===== src/rtl/booth_pkg.sv =====
// Shared types and constants for the booth multiply-accumulate result stage.
// Latency: n/a (package only).
// Backpressure: n/a (package only).
package booth_pkg;

    // Width of each signed product arriving from the multiplier stage.
    localparam int PROD_W    = 8;
    // Default accumulator / result width; legal range 8..32.
    localparam int ACC_W_DEF = 16;

    typedef enum logic [1:0] {
        ST_IDLE  = 2'd0,
        ST_ACCUM = 2'd1,
        ST_HOLD  = 2'd2
    } booth_state_t;

endpackage


===== src/rtl/booth_mac_acc_if.sv =====
// Product-in / result-out valid-ready bundle for booth_mac_acc.
// Latency: n/a (wiring only).
// Backpressure: in_ready throttles the producer, out_ready throttles the result.
// Ports (signals):
//   in_valid / in_product / in_ready : product stream from the multiplier stage
//   out_valid / out_ready / out_sum / out_ovf : accumulated result stream
// Modports: master = producer/consumer side, slave = booth_mac_acc.
interface booth_mac_acc_if
    import booth_pkg::*;
#(
    parameter int ACC_W = ACC_W_DEF
);
    logic              in_valid;
    logic [PROD_W-1:0] in_product;
    logic              in_ready;
    logic              out_valid;
    logic              out_ready;
    logic [ACC_W-1:0]  out_sum;
    logic              out_ovf;

    modport master (
        output in_valid, in_product, out_ready,
        input  in_ready, out_valid, out_sum, out_ovf
    );

    modport slave (
        input  in_valid, in_product, out_ready,
        output in_ready, out_valid, out_sum, out_ovf
    );
endinterface


===== src/rtl/booth_sat_add.sv =====
// Signed accumulate adder: acc + sext(product) with overflow flag, wrap or saturate.
// Latency: combinational.
// Backpressure: none.
// Ports: i_acc (ACC_W signed), i_prod (PROD_W signed) -> o_sum (ACC_W), o_ovf.
// Build option: BOOTH_ACC_SAT_EN selects saturation; otherwise the sum wraps.
module booth_sat_add
    import booth_pkg::*;
#(
    parameter int ACC_W = ACC_W_DEF
) (
    input  logic signed [ACC_W-1:0]  i_acc,
    input  logic signed [PROD_W-1:0] i_prod,
    output logic        [ACC_W-1:0]  o_sum,
    output logic                     o_ovf
);

    logic signed [ACC_W:0] w_a;
    logic signed [ACC_W:0] w_b;
    logic signed [ACC_W:0] w_full;

    // One guard bit is enough: a single add can move at most one bit past ACC_W.
    assign w_a    = (ACC_W+1)'(i_acc);
    assign w_b    = (ACC_W+1)'(i_prod);
    assign w_full = w_a + w_b;

    // Guard bit disagreeing with the result MSB means the true sum left range.
    assign o_ovf  = w_full[ACC_W] ^ w_full[ACC_W-1];

`ifdef BOOTH_ACC_SAT_EN
    // Guard bit carries the sign of the true sum, which picks the clamp rail.
    always_comb begin
        o_sum = w_full[ACC_W-1:0];
        if (o_ovf) begin
            o_sum = w_full[ACC_W] ? {1'b1, {(ACC_W-1){1'b0}}}
                                  : {1'b0, {(ACC_W-1){1'b1}}};
        end
    end
`else
    assign o_sum = w_full[ACC_W-1:0];
`endif

endmodule


===== src/rtl/booth_mac_acc.sv =====
// Accumulates acc_len signed products into one result and holds it until taken.
// Latency: out_valid rises 1 cycle after the final product transfer.
// Backpressure: in_ready low while a result is held; result held until out_ready.
// Ports: clk, resetn (async active-low), clear (sync abort), acc_len (0 => 16),
//        bus (booth_mac_acc_if.slave): product in / result out handshakes.
// Build option: BOOTH_ACC_SAT_EN saturates on overflow instead of wrapping.
module booth_mac_acc
    import booth_pkg::*;
#(
    parameter int ACC_W = ACC_W_DEF
) (
    input  logic            clk,
    input  logic            resetn,
    input  logic            clear,
    input  logic [3:0]      acc_len,
    booth_mac_acc_if.slave  bus
);

    booth_state_t      r_state;
    booth_state_t      w_next_state;
    logic [ACC_W-1:0]  r_acc;
    logic [4:0]        r_cnt;
    logic [4:0]        r_len;
    logic              r_ovf;

    logic              w_in_ready;
    logic              w_out_valid;
    logic              w_in_xfer;
    logic              w_out_xfer;
    logic [4:0]        w_len_in;
    logic [4:0]        w_cnt_inc;
    logic [ACC_W-1:0]  w_prod_ext;
    logic [ACC_W-1:0]  w_sum;
    logic              w_add_ovf;

    assign w_in_xfer  = bus.in_valid && w_in_ready;
    assign w_out_xfer = w_out_valid && bus.out_ready;
    // A length field of zero encodes the maximum of 16 products.
    assign w_len_in   = (acc_len == 4'd0) ? 5'd16 : {1'b0, acc_len};
    assign w_cnt_inc  = r_cnt + 5'd1;
    assign w_prod_ext = ACC_W'($signed(bus.in_product));

    booth_sat_add #(
        .ACC_W (ACC_W)
    ) u_sat_add (
        .i_acc  (r_acc),
        .i_prod (bus.in_product),
        .o_sum  (w_sum),
        .o_ovf  (w_add_ovf)
    );

    // State register
    always_ff @(posedge clk or negedge resetn) begin
        if (!resetn) begin
            r_state <= ST_IDLE;
        end else begin
            r_state <= w_next_state;
        end
    end

    // Next-state logic; clear overrides every other event.
    always_comb begin
        w_next_state = r_state;
        if (clear) begin
            w_next_state = ST_IDLE;
        end else begin
            case (r_state)
                ST_IDLE: begin
                    if (w_in_xfer) begin
                        w_next_state = (w_len_in == 5'd1) ? ST_HOLD : ST_ACCUM;
                    end
                end
                ST_ACCUM: begin
                    if (w_in_xfer && (w_cnt_inc == r_len)) begin
                        w_next_state = ST_HOLD;
                    end
                end
                ST_HOLD: begin
                    if (w_out_xfer) begin
                        w_next_state = ST_IDLE;
                    end
                end
                default: w_next_state = ST_IDLE;
            endcase
        end
    end

    // Handshake outputs are pure functions of the state.
    always_comb begin
        w_in_ready  = 1'b1;
        w_out_valid = 1'b0;
        case (r_state)
            ST_HOLD: begin
                w_in_ready  = 1'b0;
                w_out_valid = 1'b1;
            end
            default: begin
                w_in_ready  = 1'b1;
                w_out_valid = 1'b0;
            end
        endcase
    end

    // Accumulator datapath. The length is captured on the first product so
    // later acc_len changes cannot shorten or stretch a result in flight.
    always_ff @(posedge clk or negedge resetn) begin
        if (!resetn) begin
            r_acc <= '0;
            r_cnt <= '0;
            r_len <= 5'd1;
            r_ovf <= 1'b0;
        end else if (clear) begin
            r_acc <= '0;
            r_cnt <= '0;
            r_ovf <= 1'b0;
        end else if (w_in_xfer) begin
            if (r_state == ST_IDLE) begin
                r_acc <= w_prod_ext;
                r_cnt <= 5'd1;
                r_len <= w_len_in;
                r_ovf <= 1'b0;
            end else begin
                r_acc <= w_sum;
                r_cnt <= w_cnt_inc;
                r_ovf <= r_ovf | w_add_ovf;
            end
        end
    end

    assign bus.in_ready  = w_in_ready;
    assign bus.out_valid = w_out_valid;
    assign bus.out_sum   = r_acc;
    assign bus.out_ovf   = r_ovf;

endmodule


===== src/flat_wrapper.sv =====
// flat-port wrapper written by rule: the top's interface ports become plain ports
module booth_mac_acc_flat import booth_pkg::*;
#(
    parameter int ACC_W = ACC_W_DEF
)
  (clk, resetn, clear, acc_len, bus_in_valid, bus_in_product, bus_out_ready, bus_in_ready, bus_out_valid, bus_out_sum, bus_out_ovf);
  booth_mac_acc_if #(.ACC_W(ACC_W)) bus_i ();
  input  logic clk;
  input  logic resetn;
  input  logic clear;
  input  logic [3:0] acc_len;
  input wire logic [$bits(bus_i.in_valid)-1:0] bus_in_valid;
  input wire logic [$bits(bus_i.in_product)-1:0] bus_in_product;
  input wire logic [$bits(bus_i.out_ready)-1:0] bus_out_ready;
  output wire logic [$bits(bus_i.in_ready)-1:0] bus_in_ready;
  output wire logic [$bits(bus_i.out_valid)-1:0] bus_out_valid;
  output wire logic [$bits(bus_i.out_sum)-1:0] bus_out_sum;
  output wire logic [$bits(bus_i.out_ovf)-1:0] bus_out_ovf;
  assign bus_i.in_valid = bus_in_valid;
  assign bus_i.in_product = bus_in_product;
  assign bus_i.out_ready = bus_out_ready;
  assign bus_in_ready = bus_i.in_ready;
  assign bus_out_valid = bus_i.out_valid;
  assign bus_out_sum = bus_i.out_sum;
  assign bus_out_ovf = bus_i.out_ovf;
  booth_mac_acc #(.ACC_W(ACC_W)) u_core (.clk(clk), .resetn(resetn), .clear(clear), .acc_len(acc_len), .bus(bus_i));
endmodule

===== config.mk =====
export PLATFORM = asap7
export DESIGN_NAME = booth_mac_acc_flat
export DESIGN_NICKNAME = d
export VERILOG_FILES = /design/src/rtl/booth_pkg.sv /design/src/rtl/booth_mac_acc_if.sv /design/src/rtl/booth_sat_add.sv /design/src/rtl/booth_mac_acc.sv /design/src/flat_wrapper.sv
export SDC_FILE = /design/constraint.sdc
export NUM_CORES = 1
export LEC_CHECK = 0
export BUFFER_PORTS_ARGS = -buffer_cell BUFx2_ASAP7_75t_R
export CORE_ASPECT_RATIO = 0.9
export CORE_MARGIN = 1
export CORE_UTILIZATION = 32
export CORNER = BC
export DETAILED_ROUTE_END_ITERATION = 6
export HOLD_SLACK_MARGIN = 6.0
export PLACE_DENSITY_LB_ADDON = 0.1
export SYNTH_ARGS = -nofsm -noshare
export SYNTH_HDL_FRONTEND = slang
export SYNTH_SLANG_ARGS = --single-unit

===== constraint.sdc =====
# times in ps, capacitances in fF
create_clock -name clk -period 264 [get_ports clk]
set_input_delay 39.6 -clock clk [delete_from_list [all_inputs] [get_ports clk]]
set_output_delay 39.6 -clock clk [all_outputs]
set_load 2 [all_outputs]

===== asap7_excerpts/config.mk =====
# Excerpt of asap7/config.mk
# A value set with ?= is a default, which the design's own settings replace.
export DONT_USE_CELLS          = *x1p*_ASAP7* *xp*_ASAP7*
export DONT_USE_CELLS          += SDF* ICG*
export IO_PLACER_H             ?= M4
export IO_PLACER_V             ?= M5
export MIN_ROUTING_LAYER       ?= M2
export MIN_CLK_ROUTING_LAYER   ?= M4
export MAX_ROUTING_LAYER       ?= M7

===== asap7_excerpts/tech.lef =====
# Excerpt of asap7/lef/asap7_tech_1x_201209.lef
LAYER M1
  TYPE ROUTING ;
  DIRECTION VERTICAL ;
  PITCH 0.036 ;
  WIDTH 0.018 ;
END M1
LAYER M2
  TYPE ROUTING ;
  DIRECTION HORIZONTAL ;
  WIDTH 0.018 ;
  PITCH 0.045 0.036 ;
END M2
LAYER M3
  TYPE ROUTING ;
  DIRECTION VERTICAL ;
  PITCH 0.036 ;
  WIDTH 0.018 ;
END M3
LAYER M4
  TYPE ROUTING ;
  DIRECTION HORIZONTAL ;
  PITCH 0.048 ;
  WIDTH 0.024 ;
END M4
LAYER M5
  TYPE ROUTING ;
  DIRECTION VERTICAL ;
  PITCH 0.048 ;
  WIDTH 0.024 ;
END M5
LAYER M6
  TYPE ROUTING ;
  DIRECTION HORIZONTAL ;
  PITCH 0.064 ;
  WIDTH 0.032 ;
END M6
LAYER M7
  TYPE ROUTING ;
  DIRECTION VERTICAL ;
  PITCH 0.064 ;
  WIDTH 0.032 ;
  TYPE ROUTING ;
  DIRECTION VERTICAL ;
END M7
# Excerpt of asap7/lef/asap7sc7p5t_28_R_1x_220121a.lef
SITE asap7sc7p5t
  CLASS CORE ;
  SIZE 0.054 BY 0.270 ;
END asap7sc7p5t

===== asap7_excerpts/setRC.tcl =====
# Excerpt of asap7/setRC.tcl
# kohm/um and fF/um, for estimates until the routed wires are extracted.
set_layer_rc -layer M2 -resistance 4.62311E-02 -capacitance 1.84542E-01
set_layer_rc -layer M3 -resistance 3.63251E-02 -capacitance 1.53955E-01
set_layer_rc -layer M4 -resistance 2.03083E-02 -capacitance 1.89434E-01
set_layer_rc -layer M5 -resistance 1.93005E-02 -capacitance 1.71593E-01
set_layer_rc -layer M6 -resistance 1.18619E-02 -capacitance 1.76146E-01
set_layer_rc -layer M7 -resistance 1.25311E-02 -capacitance 1.47030E-01
set_wire_rc -signal -resistance 3.23151E-02 -capacitance 1.73323E-01
set_wire_rc -clock -resistance 5.13971E-02 -capacitance 1.44549E-01

===== asap7_excerpts/cells.lib =====
/* An excerpt, not the whole library; the values are those that the flow read. It holds, for a
   selection of cell families, the type with the most total area after synthesis of run 1. It also
   covers part of the worst setup path after synthesis of run 1. Delay tables are given for some
   arcs of that path, cut to the rows and columns near its slews and loads. Where several tables fit
   an arc's edges, the slowest sets its delay; tables that set no delay on this path are left out.
   Further tables are examples, with their first few index points only. All files have the units and
   conditions of the first. Everything else is left out. */
/* asap7/lib/NLDM/asap7sc7p5t_AO_RVT_FF_nldm_211120.lib.gz */
library (asap7sc7p5t_AO_RVT_FF_nldm_211120) {
  delay_model : table_lookup;
  capacitive_load_unit (1,ff);
  leakage_power_unit : "1pW";
  time_unit : "1ps";
  voltage_unit : "1V";
  nom_temperature : 0;
  nom_voltage : 0.77;
  operating_conditions (PVT_0P77V_0C) {
    process : 1;
    temperature : 0;
    voltage : 0.77;
  }
  cell (AO21x1_ASAP7_75t_R) {
    area : 0.08748;
    leakage_power () {
      value : 82.0151;
    }
    pin (Y) {
      direction : output;
      function : "(A1 * A2) + (B)";
    }
    pin (A1) {
      direction : input;
      capacitance : 0.620008;
    }
    pin (A2) {
      direction : input;
      capacitance : 0.634173;
    }
    pin (B) {
      direction : input;
      capacitance : 0.634463;
    }
  }
}
/* asap7/lib/NLDM/asap7sc7p5t_INVBUF_RVT_FF_nldm_220122.lib.gz */
library (asap7sc7p5t_INVBUF_RVT_FF_nldm_211120) {
  cell (INVx1_ASAP7_75t_R) {
    area : 0.04374;
    leakage_power () {
      value : 32.6162;
    }
    pin (Y) {
      direction : output;
      function : "!A";
    }
    pin (A) {
      direction : input;
      capacitance : 0.683716;
    }
  }
}
/* asap7/lib/NLDM/asap7sc7p5t_OA_RVT_FF_nldm_211120.lib.gz */
library (asap7sc7p5t_OA_RVT_FF_nldm_211120) {
  lu_table_template (delay_template_7x7_x1) {
    variable_1 : input_net_transition;
    variable_2 : total_output_net_capacitance;
  }
  cell (OAI21x1_ASAP7_75t_R) {
    area : 0.11664;
    leakage_power () {
      value : 91.5746;
    }
    pin (Y) {
      direction : output;
      function : "(!A1 * !A2) + (!B)";
      timing () {
        related_pin : "B";
        timing_sense : negative_unate;
        timing_type : combinational;
        when : "(!A1 * A2)";
        cell_fall (delay_template_7x7_x1) {
          index_1 ("5, 10, 20");
          index_2 ("0.72, 1.44, 2.88");
          values ( \
            "6.41503, 7.94793, 10.8912", \
            "7.78411, 9.36725, 12.2977", \
            "9.66994, 11.7389, 15.2334" \
          );
        }
      }
    }
    pin (A1) {
      direction : input;
      capacitance : 1.23921;
    }
    pin (A2) {
      direction : input;
      capacitance : 1.07892;
    }
    pin (B) {
      direction : input;
      capacitance : 1.37889;
    }
  }
}
/* asap7/lib/NLDM/asap7sc7p5t_SIMPLE_RVT_FF_nldm_211120.lib.gz */
library (asap7sc7p5t_SIMPLE_RVT_FF_nldm_250407) {
  lu_table_template (delay_template_7x7) {
    variable_1 : input_net_transition;
    variable_2 : total_output_net_capacitance;
  }
  power_lut_template (power_template_7x7) {
    variable_1 : input_transition_time;
    variable_2 : total_output_net_capacitance;
  }
  cell (NOR2x1_ASAP7_75t_R) {
    area : 0.08748;
    pin (Y) {
      direction : output;
      function : "(!A * !B)";
      timing () {
        related_pin : "B";
        timing_sense : negative_unate;
        timing_type : combinational;
        cell_rise (delay_template_7x7) {
          index_1 ("5, 10, 20");
          index_2 ("1.44, 2.88");
          values ( \
            "7.93538, 11.7201", \
            "9.4301, 13.2457", \
            "11.9025, 16.3684" \
          );
        }
      }
    }
    pin (A) {
      direction : input;
      capacitance : 1.08944;
    }
    pin (B) {
      direction : input;
      capacitance : 1.10419;
    }
  }
  cell (XNOR2x2_ASAP7_75t_R) {
    area : 0.16038;
    cell_leakage_power : 154.365;
    leakage_power () {
      value : 154.365;
    }
    pin (Y) {
      direction : output;
      function : "(A * B) + (!A * !B)";
      timing () {
        related_pin : "B";
        timing_sense : non_unate;
        timing_type : combinational;
        cell_rise (delay_template_7x7) {
          index_1 ("40, 80, 160");
          index_2 ("1.44, 2.88");
          values ( \
            "27.984, 30.251", \
            "33.1852, 35.4639", \
            "40.6356, 42.9341" \
          );
        }
      }
      internal_power () {
        related_pin : "B";
        rise_power (power_template_7x7) {
          index_1 ("5, 10");
          index_2 ("1.44, 2.88, 5.76");
          values ( \
            "1.28126, 1.30148, 1.31864", \
            "1.26902, 1.28803, 1.30624" \
          );
        }
      }
    }
    pin (A) {
      direction : input;
      capacitance : 1.08224;
    }
    pin (B) {
      direction : input;
      capacitance : 1.01434;
    }
  }
}
/* asap7/lib/NLDM/asap7sc7p5t_SEQ_RVT_FF_nldm_220123.lib */
library (asap7sc7p5t_SEQ_RVT_FF_nldm_220123) {
  lu_table_template (delay_template_7x7) {
    variable_1 : input_net_transition;
    variable_2 : total_output_net_capacitance;
  }
  power_lut_template (passive_power_template_7x1) {
    variable_1 : input_transition_time;
  }
  cell (DFFASRHQNx1_ASAP7_75t_R) {
    area : 0.37908;
    leakage_power () {
      value : 190.671;
    }
    pin (QN) {
      direction : output;
      function : "IQN";
      timing () {
        related_pin : "CLK";
        timing_sense : non_unate;
        timing_type : rising_edge;
        cell_fall (delay_template_7x7) {
          index_1 ("5, 10, 20");
          index_2 ("0.72, 1.44");
          values ( \
            "36.5224, 40.4407", \
            "38.0546, 41.9779", \
            "40.8568, 44.7739" \
          );
        }
      }
    }
    pin (CLK) {
      direction : input;
      capacitance : 0.503152;
      internal_power () {
        when : "(!D * !RESETN * !SETN * !QN)";
        rise_power (passive_power_template_7x1) {
          index_1 ("5, 10");
          values ( \
            "0.3345, 0.32966" \
          );
        }
      }
    }
    pin (D) {
      direction : input;
      capacitance : 0.623429;
    }
    pin (RESETN) {
      direction : input;
      capacitance : 0.802909;
    }
    pin (SETN) {
      direction : input;
      capacitance : 1.16446;
    }
    ff (IQN,IQNN) {
      clear : "!SETN";
      clocked_on : "CLK";
      next_state : "!D";
      preset : "!RESETN";
    }
  }
}

; ---- Word level (Yosys, flattened, before mapping)
; Cells that the tools add are included.
[totals]
reg_bits = 29
out_inout_bits = 19
ram_bits = 0
inputBits = 17
elab_cells = 43
mem_count = 0
latchBits = 0
rom_bits = 0
[op_classes]
muxes = 18
bitwise_logic = 3
order_cmp = 0
add_sub_neg = 2
shifts = 0
n_div = 0
reduce_logical = 8
eq_ne = 7
multipliers = 0
[op_table]
columns = op, count
row1 = $mux W16, 3
row2 = $mux W5, 4
row3 = $add A16 B8 Y17, 1
row4 = $mux W2, 5
row5 = $ne A3 B2 Y1 const B, 3
row6 = $pmux W2 S3, 1
row7 = $reduce_and A3 Y1, 2
row8 = $add A5 B1 Y5 const B, 1
row9 = $eq A5 B1 Y1 const B, 1
row10 = $eq A5 B5 Y1, 1
row11 = $mux W1, 5
row12 = $logic_not A4 Y1, 1
row13 = $logic_and A1 B1 Y1, 3
row14 = $eq A2 B1 Y1 const B, 1
row15 = $eq A2 B2 Y1 const B, 1
row16 = $logic_not A2 Y1, 1
row17 = $reduce_bool A2 Y1, 1
row18 = $not A1 Y1, 1
row19 = $or A1 B1 Y1, 1
row20 = $xor A1 B1 Y1, 1

; ---- Depth between registers and ports, before layout
; Gate-level depths: netlist of run 1.
[depth]
ltp_word = 7
ltp_mapped = 12
mapped_depth_nobuf = 11

; ---- Cells and area by module
; Synthesis of run 1 repeated with hierarchy kept, for this count alone.
[hier_totals]
cells_unflattened = 286
hier_area_um2 = 38.666
[modules_own_cells]
columns = module, instances, cells_each, area_per_inst_um2, seq_area_each_um2
row1 = booth_mac_acc, 1, 158, 24.115, 10.993
row2 = booth_sat_add, 1, 128, 14.551, 0.000

; ---- Least setup slack after synthesis of run 1
; No wires, ideal clock.
[synth_timing]
kind = reg-to-reg
from = register u_core.r_acc[8] (netlist: u_core.bus.out_sum[8])
to = register u_core.r_ovf (netlist: u_core.bus.out_ovf)
stages_incl_launch_ff = 13
n_path_buf = 1
arrival_ps = 271.1
path_slack_ps = -21.7
required_ps = 249.3
cell_sequence = DFFASRHQNx1 > BUFx2 > OR3x1 > OR3x1 > OA21x2 > NOR2x1 > AO31x2 > AO21x1 > OAI21x1 > FAx1 > XNOR2x2 > AO21x1 > OA21x2
[synth_between]
elab_chain_len = 6
[synth_rtl]
columns = element, line_no
row1 = from (decl), booth_mac_acc.sv:21  ; logic [ACC_W-1:0] r_acc;
row2 = from (signal assigned), booth_mac_acc.sv:118  ; r_acc <= w_prod_ext;
row3 = from (signal assigned), booth_mac_acc.sv:123  ; r_acc <= w_sum;
row4 = $add A16 B8 Y17, booth_sat_add.sv:24  ; assign w_full = w_a + w_b;
row5 = $xor A1 B1 Y1, booth_sat_add.sv:27  ; assign o_ovf = w_full[ACC_W] ^ w_full[ACC_W-1];
row6 = $or A1 B1 Y1, booth_mac_acc.sv:125  ; r_ovf <= r_ovf | w_add_ovf;
row7 = $mux W1, booth_mac_acc.sv:117  ; if (r_state == ST_IDLE) begin
row8 = $mux W1, booth_mac_acc.sv:116  ; end else if (w_in_xfer) begin
row9 = $mux W1, booth_mac_acc.sv:112  ; end else if (clear) begin
row10 = to (signal assigned), booth_mac_acc.sv:125
row11 = to (decl), booth_mac_acc.sv:24  ; logic r_ovf;
; No other way between the ends. The select of a mux whose other input is x is not followed.
; A chain may end at the register's enable or synchronous reset.

; ---- Worst setup path in the final report of run 1
[layout_timing]
from = register u_core.r_acc[1] (netlist: u_core.bus.out_sum[1])
to = register u_core.r_ovf (netlist: u_core.bus.out_ovf)
; The elaborated chain is that of the path after synthesis.

; ---- The excerpt's cells in the synthesized netlist of run 1
[synth_cell_usage]
columns = cell_type, count, total_area_um2
row1 = DFFASRHQNx1, 29, 10.993
row2 = XNOR2x2, 20, 3.208
row3 = AO21x1, 28, 2.449
row4 = INVx1, 40, 1.750
row5 = OAI21x1, 13, 1.516
row6 = NOR2x1, 13, 1.137
row7 = types not in the excerpt (34), 149, 16.023
row8 = total, 292, 37.077

; ---- Cell delays on the worst setup path before layout of run 1
; No wires, ideal clock.
[synth_launch]
kind = reg-to-reg
launch_clock_arrival_ps = 0.0
[synth_arcs]
columns = cell_type, pins, edge_in_out, input_transition_ps, fanout, load_cap_fF, cell_delay_ps
row1 = DFFASRHQNx1, CLK -> QN, rise -> fall, 0.0, 1, 0.58, 34.2
row2 = BUFx2, A -> Y, fall -> fall, 13.4, 9, 6.40, 22.9
row3 = OR3x1, B -> Y, fall -> fall, 18.9, 4, 3.35, 30.2
row4 = OR3x1, C -> Y, fall -> fall, 21.6, 1, 0.63, 22.2
row5 = OA21x2, B -> Y, fall -> fall, 8.2, 1, 1.10, 13.1
row6 = NOR2x1, B -> Y, fall -> rise, 7.6, 2, 1.60, 9.1
row7 = AO31x2, A2 -> Y, rise -> rise, 13.1, 3, 2.30, 18.9
row8 = AO21x1, A2 -> Y, rise -> rise, 12.2, 1, 1.38, 16.3
row9 = OAI21x1, B -> Y, rise -> fall, 11.8, 1, 1.65, 10.2
row10 = FAx1, CI -> SN, fall -> rise, 13.2, 2, 1.63, 38.8
row11 = XNOR2x2, B -> Y, rise -> rise, 42.0, 1, 0.63, 27.0
row12 = AO21x1, A2 -> Y, rise -> rise, 7.4, 1, 0.64, 12.8
row13 = OA21x2, B -> Y, rise -> rise, 7.7, 1, 0.62, 15.3
[synth_path_end]
arrival_ps = 271.1
required_ps = 249.3
path_slack_ps = -21.7

==> results of run 1 <==
[synth_stat cells (3+ instances only)]
cell,number
INVx1,40
AO222x2,3
OA211x2,6
BUFx2,16
XNOR2x2,20
OAI21x1,13
OR4x1,6
AND3x1,11
AO221x1,4
OR5x1,4
OA21x2,13
NOR2x1,13
AO21x1,28
NAND2x1,15
DFFASRHQNx1,29
NOR3x1,3
MAJx2,4
AO22x1,3
AOI22x1,6
AND2x2,11
AND4x1,10
INVx2,3
OR3x1,8
[metrics by stage]
stage	hold WS (ps)	total power [W]	utilization (%)	cell area, sq um	setup WS (ps)
after floorplan	13.8	0.000573	-	38.3	-21.1
after global placement	39.9	0.000682	40.2	45.3	-24.2
after detailed placement	40.0	0.000684	40.2	45.3	-28.0
after CTS	10.4	0.000863	41.7	47.0	-16.5
after global routing	9.37	0.000893	41.7	47.0	-26.5
final	12.0	0.000856	41.7	47.0	-14.5
[worst max path at each step]
stage | startpoint | end | slack (ps) | depth (start not counted)
after floorplan | u_core.bus.out_sum[9] | u_core.bus.out_ovf | -21 | 11
after detailed placement | bus_in_product[2] | u_core.bus.out_ovf | -28 | 12
after CTS | u_core.bus.out_sum[9] | u_core.bus.out_ovf | -16 | 11
after global routing | u_core.bus.out_sum[9] | u_core.bus.out_ovf | -27 | 11
after global placement | bus_in_product[2] | u_core.bus.out_ovf | -24 | 12
final | u_core.bus.out_sum[1] | u_core.bus.out_ovf | -15 | 10
[metal layers]
layer  global-route usage [%]  up-vias
M7                          0        -
M6                          0        0
M5                       2.29        0
M4                       1.97       24
M3                       12.9      100
M2                       16.0     1702
M1                          -     1177
[sequential cells by signal (all words and copies together) (netlist names)]
signal	count
u_core.bus.out_ovf	1
u_core.bus.out_sum	16
u_core.r_cnt	5
u_core.r_len	5
u_core.r_state	2
[what timing repair did]
| item | CTS | global route |
|---|---|---|
| hold buffers | 0 | 0 |
| setup buffers | 7 | 0 |
| hold endpoints to repair | 0 | 0 |
| setup endpoints to repair | 4 | 6 |
| pin swaps | 14 | 6 |
| resized for setup | 3 | 0 |
[layout make-up]
cell class	count	area, sq um	area share [%]
well taps	74	2.16	4.59
inverters	43	1.98	4.22
tie cells	29	1.27	2.70
repair buffers	84	6.90	14.7
clock buffers	8	1.05	2.23
multi-input cells	200	22.7	48.2
flip-flops and latches	29	11.0	23.4
[kinds of logic after synthesis]
group / synth area share (%)
AND/OR/NAND/NOR: 22.6
XOR/XNOR: 9.99
AO/OA/AOI/OAI: 26.0
adder cells (fa/ha/maj): 2.52
flip-flops: 29.7
other: 0.118
buffers and inverters: 9.20
[critical path, stage by stage, from the launching register on]
cell,delay [ps]
DFFASRHQNx1,47
OA211x2,32
OR3x1,25
OAI21x1,15
AO31x2,21
AO21x1,17
OAI21x1,11
FAx1,41
XNOR2x2,26
AO21x1,13
OA21x2,16
[report_power, final]
part	leakage [nW]	internal (W)	switching, W
logic	22.9	0.000259	0.000226
clock network	0.881	0.000101	0.0000640
registers	3.15	0.000172	0.0000349
total	27.0	0.000531	0.000325
==> results.cfg, run 1 <==
[routing]
wl_per_cell_um = 1.82
highest_layer = M5
wirelength_m2_um = 371
drt_iter0_markers = 49
finalWirelength_um = 850
viasPerCell = 6.43
dr.pass1.iters = 4
drtAntennaViolNets = 0
via_count = 3003
drc = 0
wl_m3_um = 405
wl_m4_um = 46

[final_layout]
n_antenna_cell = 0
stdcell_count = 467
finalNetCount = 411
layout-drive-gt1-share_pct = 42.2
fillers = 615
layout_common_cells = 48 x BUFx3, 37 x INVx1, 36 x BUFx2, 29 x DFFASRHQNx1, 29 x TIEHIx1
final_common_cell = BUFx3
area_growth_pct = 26.9

[critical_path]
reg2reg_to = u_core.bus.out_ovf
end_kind = flip-flop
worstSetupPathType = reg -> reg
worstReg2RegStart = u_core.bus.out_sum[1]
rr_worst_depth = 10
cp-start-kind = flip-flop
required_ps = 293
cp_data_arrival_time_ps = 307
ff2ff_setup_slack_ps = -15
path_max_fanout = 3

[floorplanning]
rows = 37
ios = 36
die_x_um = 13.3
initial_core_util_pct = 32.9
coreArea_sq_um = 113
dieArea_sq_um = 163
die_h_um = 12.2

[clock_tree]
cts_buffers = 5
worst_skew_pair.late_latency_ps = 42
h-tree-depth = 2
clockBufferDepth = 2
clk_pin_slew_ps = 15
clockRootBuffer = BUFx4
cts.sinks = 29
cts_tree = done

[yosys]
yosysWarningCount = 1
synthFlopType = DFFASRHQNx1
synthTopCellsByArea = DFFASRHQNx1 30%, XNOR2x2 8.7%, AO21x1 6.6%, INVx1 4.7%, OAI21x1 4.1%
yosysSeqAreaShare_pct = 29.7
yosysTopAreaCell = DFFASRHQNx1
synthCells = 292
avgSynthCellArea_sq_um = 0.127
synth_top_cell_area_share_pct = 29.7
ys_ff_latch = 29
post_synth_instance_area_sq_um = 37.1
synth-async-reset-ratio_pct = 100
synth.distinct_cells = 40

[min_path]
min_to = u_core.r_len[3]
hp-class = in -> reg
hold_depth = 2
worstHoldStart = acc_len[3]

[timing]
rsz0062_at_grt = true
hold_viol = 0
maxSlewHeadroom_pct = 66.8
final.min_clock_period_ps = 279
finalWorstSetupSlack_ps = -14.5
timing.final.max_slew_violations = 0
fin_crit_sh_pct = 106
tns_ps = -14.5
tightest_slew_ps = 106
setup_violations = 1
fmax_ghz = 3.59
clock_skew_ps = 1.86

[job]
maxCapViolCount = 0

[global_routing]
track_usage_pct = 6.77
grt_max_degree = 30
grt_pass1_vias = 2907
grt_first_pass_wirelength_um = 1400
overflow = 0

[status]
violations = setup timing
status = finished, violations left

[placement]
dp.cells = 452
gp_congestion = 0.508
io_buffer_count = 35
hpwl_um = 640

[power]
vdd_ir_drop_max_uv = 6660
power_density_nw_per_um2 = 18200
power_leakage_nw = 27.0
No activity file was read; power rests on OpenSTA's default activity.
==> run 2: changes to the inputs <==
--- a/config.mk
+++ b/config.mk
@@ -12,7 +12,7 @@
 export CORNER = BC
 export DETAILED_ROUTE_END_ITERATION = 6
 export HOLD_SLACK_MARGIN = 6.0
-export PLACE_DENSITY_LB_ADDON = 0.1
+export PLACE_DENSITY = 0.53
 export SYNTH_ARGS = -nofsm -noshare
 export SYNTH_HDL_FRONTEND = slang
 export SYNTH_SLANG_ARGS = --single-unit
==> results.cfg, run 2 (synthesis results as in run 1) <==
[status]
status = finished, violations left
violations = setup timing

[final_layout]
layout-drive-gt1-share_pct = 42.5
layout.area.seq_sq_um = 11.0
n_antenna_cell = 0
multi_input_area_sq_um = 22.7
finalNetCount = 414
area_growth_pct = 26.7
post-route-util_pct = 41.7
fillers = 605
fin_area_sq_um = 47.0
largest_reg_flops = 16
final_common_cell = BUFx3
layout_common_cells = 51 x BUFx3, 37 x INVx1, 36 x BUFx2, 29 x DFFASRHQNx1, 29 x TIEHIx1

[placement]
gp_congestion = 0.530
io_buffer_count = 35
dp_slack_ps = -29.6
hpwl_um = 632
placed_area_sq_um = 45.6

[global_routing]
track_usage_pct = 6.37
grt_max_degree = 30
grt_first_pass_wirelength_um = 1330
grt_pass1_vias = 2826
overflow = 0

[timing]
timing.final.max_slew_violations = 0
worst_hold_slack_ps = 12.4
fin_crit_sh_pct = 105
final.min_clock_period_ps = 277
fmax_ghz = 3.61
tightest_slew_ps = 110
setup_violations = 1
clock_skew_ps = 1.95
maxSlewHeadroom_pct = 65.8
finalWorstSetupSlack_ps = -13.3
hold_viol = 0
rsz0062_at_grt = true

[critical_path]
cp_cell_sequence = INVx1, OR4x1, OA21x2, NOR2x1, AO31x2, AO21x1, OAI21x1, FAx1, XNOR2x2, AO21x1, OA21x2
end_kind = flip-flop
cp_num_cells = 11
slowest_delay_ps = 48
critPathTopFamily = compound AO/OA/AOI/OAI gates
cp-start-kind = flip-flop
timing.critical_path.buf_inv = 1
crit_start = u_core.bus.out_sum[9]
required_ps = 292
worstSetupPathType = reg -> reg
worstReg2RegStart = u_core.bus.out_sum[9]
path_max_fanout = 3
slowest_stage = DFFASRHQNx1
rr_worst_depth = 11
cp_data_arrival_time_ps = 306

[floorplanning]
rows = 37
die_h_um = 12.2
dieArea_sq_um = 163
die_x_um = 13.3
initial_core_util_pct = 32.9
coreArea_sq_um = 113
ios = 36

[clock_tree]
cts_tree = done
cts_hold_buf = 0
clockBufferDepth = 2
clockRootBuffer = BUFx4
cts_buffers = 5
cts.sinks = 29
clk_pin_slew_ps = 15
h-tree-depth = 2
worst_skew_pair.late_latency_ps = 40

[routing]
via_count = 3010
drtAntennaViolNets = 0
drc = 0
viasPerCell = 6.42
wl_per_cell_um = 1.78
finalWirelength_um = 834
drt_iter0_markers = 83
dr.pass1.iters = 3

[power]
p_total_w = 0.000822
power_leakage_nw = 26.8
vdd_ir_drop_max_uv = 7030
power_density_nw_per_um2 = 17500

[job]
maxCapViolCount = 0

[min_path]
hp-class = in -> async
run 2: timing repair:
| action | in CTS | in global routing |
|---|---|---|
| setup buffers | 5 | 1 |
| cloned | 0 | 0 |
| pin swaps | 21 | 5 |
| endpoints found under the setup margin | 3 | 4 |
| resized for setup | 2 | 0 |
| hold endpoints to repair | 0 | 0 |
run 2: layout make-up:
cell class | count | share of cell area, %
Multi-Input combinational cell | 200 | 48.3
Timing Repair Buffer | 87 | 15.2
Tap cell | 74 | 4.59
Tie cell | 29 | 2.70
Clock buffer | 7 | 1.61
Inverter | 43 | 4.19
Sequential cell | 29 | 23.4
run 2: final timing paths:
check / endpoint / slack (ps)
worst max-delay path: u_core.bus.out_ovf / -13
worst min-delay path: u_core.bus.out_sum[13] / 12
max in group asynchronous: u_core.r_len[0] / 199
worst min register to register: u_core.r_len[4] / 40
min in group clk: u_core.r_len[2] / 13
worst max register to register: u_core.bus.out_ovf / -13
run 2: routing by layer:
layer	routed length (um)	track usage, %	up-vias
M1	-	-	1183
M2	380	15.8	1682
M3	375	11.8	123
M4	56	1.95	22
M5	22	1.66	0
M6	0	0	0
M7	0	0	-
run 2: metrics by stage:
stage / setup TNS [ps] / cells
2_1_floorplan: -21.1 / 320
3_3_place_gp: -31.3 / 456
3_5_place_dp: -43.7 / 456
4_1_cts: -18.8 / 468
5_1_grt: -28.6 / 469
6_report: -13.3 / 469
run 2: power breakdown:
group / switching [W] / leakage (nW) / internal (W)
clock: 0.0000578 / 0.576 / 0.0000670
sequential: 0.0000359 / 3.15 / 0.000172
combinational: 0.000227 / 23.1 / 0.000262
total: 0.000321 / 26.8 / 0.000501
==> run 3: changes to the inputs <==
--- a/config.mk
+++ b/config.mk
@@ -7,12 +7,11 @@
 export LEC_CHECK = 0
 export BUFFER_PORTS_ARGS = -buffer_cell BUFx2_ASAP7_75t_R
 export CORE_ASPECT_RATIO = 0.9
-export CORE_MARGIN = 1
-export CORE_UTILIZATION = 32
+export CORE_UTILIZATION = 53
 export CORNER = BC
 export DETAILED_ROUTE_END_ITERATION = 6
 export HOLD_SLACK_MARGIN = 6.0
-export PLACE_DENSITY = 0.53
+export PLACE_DENSITY = 0.78
 export SYNTH_ARGS = -nofsm -noshare
 export SYNTH_HDL_FRONTEND = slang
 export SYNTH_SLANG_ARGS = --single-unit
==> results.cfg, run 3 (synthesis results as in run 1) <==
[global_routing]
grt_pass1_vias = 2912
grt_max_degree = 30
track_usage_pct = 9.29
grt_first_pass_wirelength_um = 1290
overflow = 0

[placement]
io_buffer_count = 35
gp_congestion = 0.547
dp.cells = 441
hpwl_um = 584

[final_layout]
stdcell_count = 459
fillers = 367
area_growth_pct = 27.0
n_antenna_cell = 0
finalNetCount = 419
layout_common_cells = 57 x BUFx3, 40 x BUFx2, 37 x INVx1, 29 x DFFASRHQNx1, 29 x TIEHIx1
layout.area.seq_sq_um = 11.0
final_common_cell = BUFx3
multi_input_area_sq_um = 22.7
largest_reg_flops = 16
layout-drive-gt1-share_pct = 43.4

[floorplanning]
initial_core_util_pct = 54.1
ios = 36
rows = 29
die_h_um = 9.93
die_x_um = 10.8
dieArea_sq_um = 107
coreArea_sq_um = 68.5

[critical_path]
required_ps = 290
cp_cell_sequence = OR3x1, OR3x1, OA21x2, NOR2x1, AO31x2, AO21x1, OAI21x1, FAx1, XNOR2x2, AO21x1, OA21x2
ff2ff_setup_slack_ps = -19
slowest_stage = DFFASRHQNx1
path_max_fanout = 4
cp-start-kind = flip-flop
end_kind = flip-flop
critPathTopFamily = compound AO/OA/AOI/OAI gates
slowest_delay_ps = 55
timing.critical_path.buf_inv = 0
worstReg2RegStart = u_core.bus.out_sum[8]
reg2reg_to = u_core.bus.out_ovf
worstSetupPathType = reg -> reg
cp_data_arrival_time_ps = 309
rr_worst_depth = 11

[routing]
via_count = 3106
drt_iter0_markers = 68
wl_per_cell_um = 1.68
finalWirelength_um = 771
drc = 0
dr.pass1.iters = 3
viasPerCell = 6.77
drtAntennaViolNets = 0

[clock_tree]
clockRootBuffer = BUFx2
h-tree-depth = 2
cts_hold_buf = 0
cts_tree = done
cts_buffers = 5
cts.sinks = 29
clockBufferDepth = 2
worst_skew_pair.late_latency_ps = 38
clk_pin_slew_ps = 24

[timing]
fmax_ghz = 3.54
rsz0062_at_grt = true
worst_hold_slack_ps = 14.4
fin_crit_sh_pct = 107
maxSlewHeadroom_pct = 69.7
finalWorstSetupSlack_ps = -18.8
tns_ps = -18.8
clock_skew_ps = 2.67
timing.final.max_slew_violations = 0
setup_violations = 1
hold_viol = 0
tightest_slew_ps = 96.8
final.min_clock_period_ps = 283

[power]
vdd_ir_drop_max_uv = 4810
p_total_w = 0.000841
power_density_nw_per_um2 = 17900
power_leakage_nw = 27.7

[min_path]
min_to = u_core.r_len[3]
hold_depth = 2
worstHoldStart = acc_len[3]
hp-class = in -> reg

[status]
status = finished, violations left
violations = setup timing

[job]
maxCapViolCount = 0
run 3: changes by cell type in the layout (fill, tap and decap cells not counted):
cell / before / now
INVx3: 0 / 1
INVx4: 0 / 1
BUFx12: 0 / 2
BUFx4: 5 / 0
BUFx6f: 1 / 0
INVx2: 6 / 5
BUFx3: 51 / 57
BUFx2: 36 / 40
BUFx8: 1 / 0
run 3: worst max-delay path by stage:
stage                                from                  to  slack (ps)  depth (start not counted)
detailed placement      bus_in_product[2]  u_core.bus.out_ovf         -27                         12
global placement        bus_in_product[2]  u_core.bus.out_ovf         -23                         12
global route        u_core.bus.out_sum[8]  u_core.bus.out_ovf         -24                         11
CTS                 u_core.bus.out_sum[8]  u_core.bus.out_ovf         -18                         11
floorplan           u_core.bus.out_sum[9]  u_core.bus.out_ovf         -21                         11
finish              u_core.bus.out_sum[8]  u_core.bus.out_ovf         -19                         11
run 3: timing repair:
action / CTS / global route
setup endpoints to repair: 4 / 6
setup buffers: 8 / 2
resized for setup: 3 / 0
pin swaps: 15 / 5
run 3: worst register-to-register path, delay by kind of cell (launching register included):
family,cells,stage delay (ps)
compound gates,6,88
simple gates,3,59
flops,1,55
fa+ha+maj,1,42
xor+xnor,1,27
run 3: metal layers:
metal	track usage (%)	wire length (um)	vias to the layer above
M5	2.32	22	0
M1	-	-	1193
M7	0	0	-
M3	18.9	388	176
M2	21.2	290	1713
M4	2.80	70	24
M6	0	0	0
run 3: final cells by class:
type / instances / share of cell area (%)
Clock buffer: 7 / 1.77
Clock inverter: 1 / 0.186
Inverter: 43 / 4.21
Multi-Input combinational cell: 200 / 48.2
Sequential cell: 29 / 23.4
Tap cell: 58 / 3.59
Tie cell: 29 / 2.69
Timing Repair Buffer: 92 / 16.0
run 3: stage by stage:
step	instance area [sq um]	util, %	setup WS [ps]
floorplan	38.3	-	-21.1
global placement	45.2	66.0	-22.6
detailed placement	45.2	66.0	-27.2
CTS	46.9	68.5	-17.7
global route	47.1	68.7	-24.1
finish	47.1	68.7	-18.8
run 3: power breakdown:
group	leakage (nW)	internal, W	total, W	switching (W)
clock	0.739	0.0000789	0.000145	0.0000664
combinational	23.8	0.000263	0.000487	0.000225
sequential	3.15	0.000171	0.000209	0.0000379
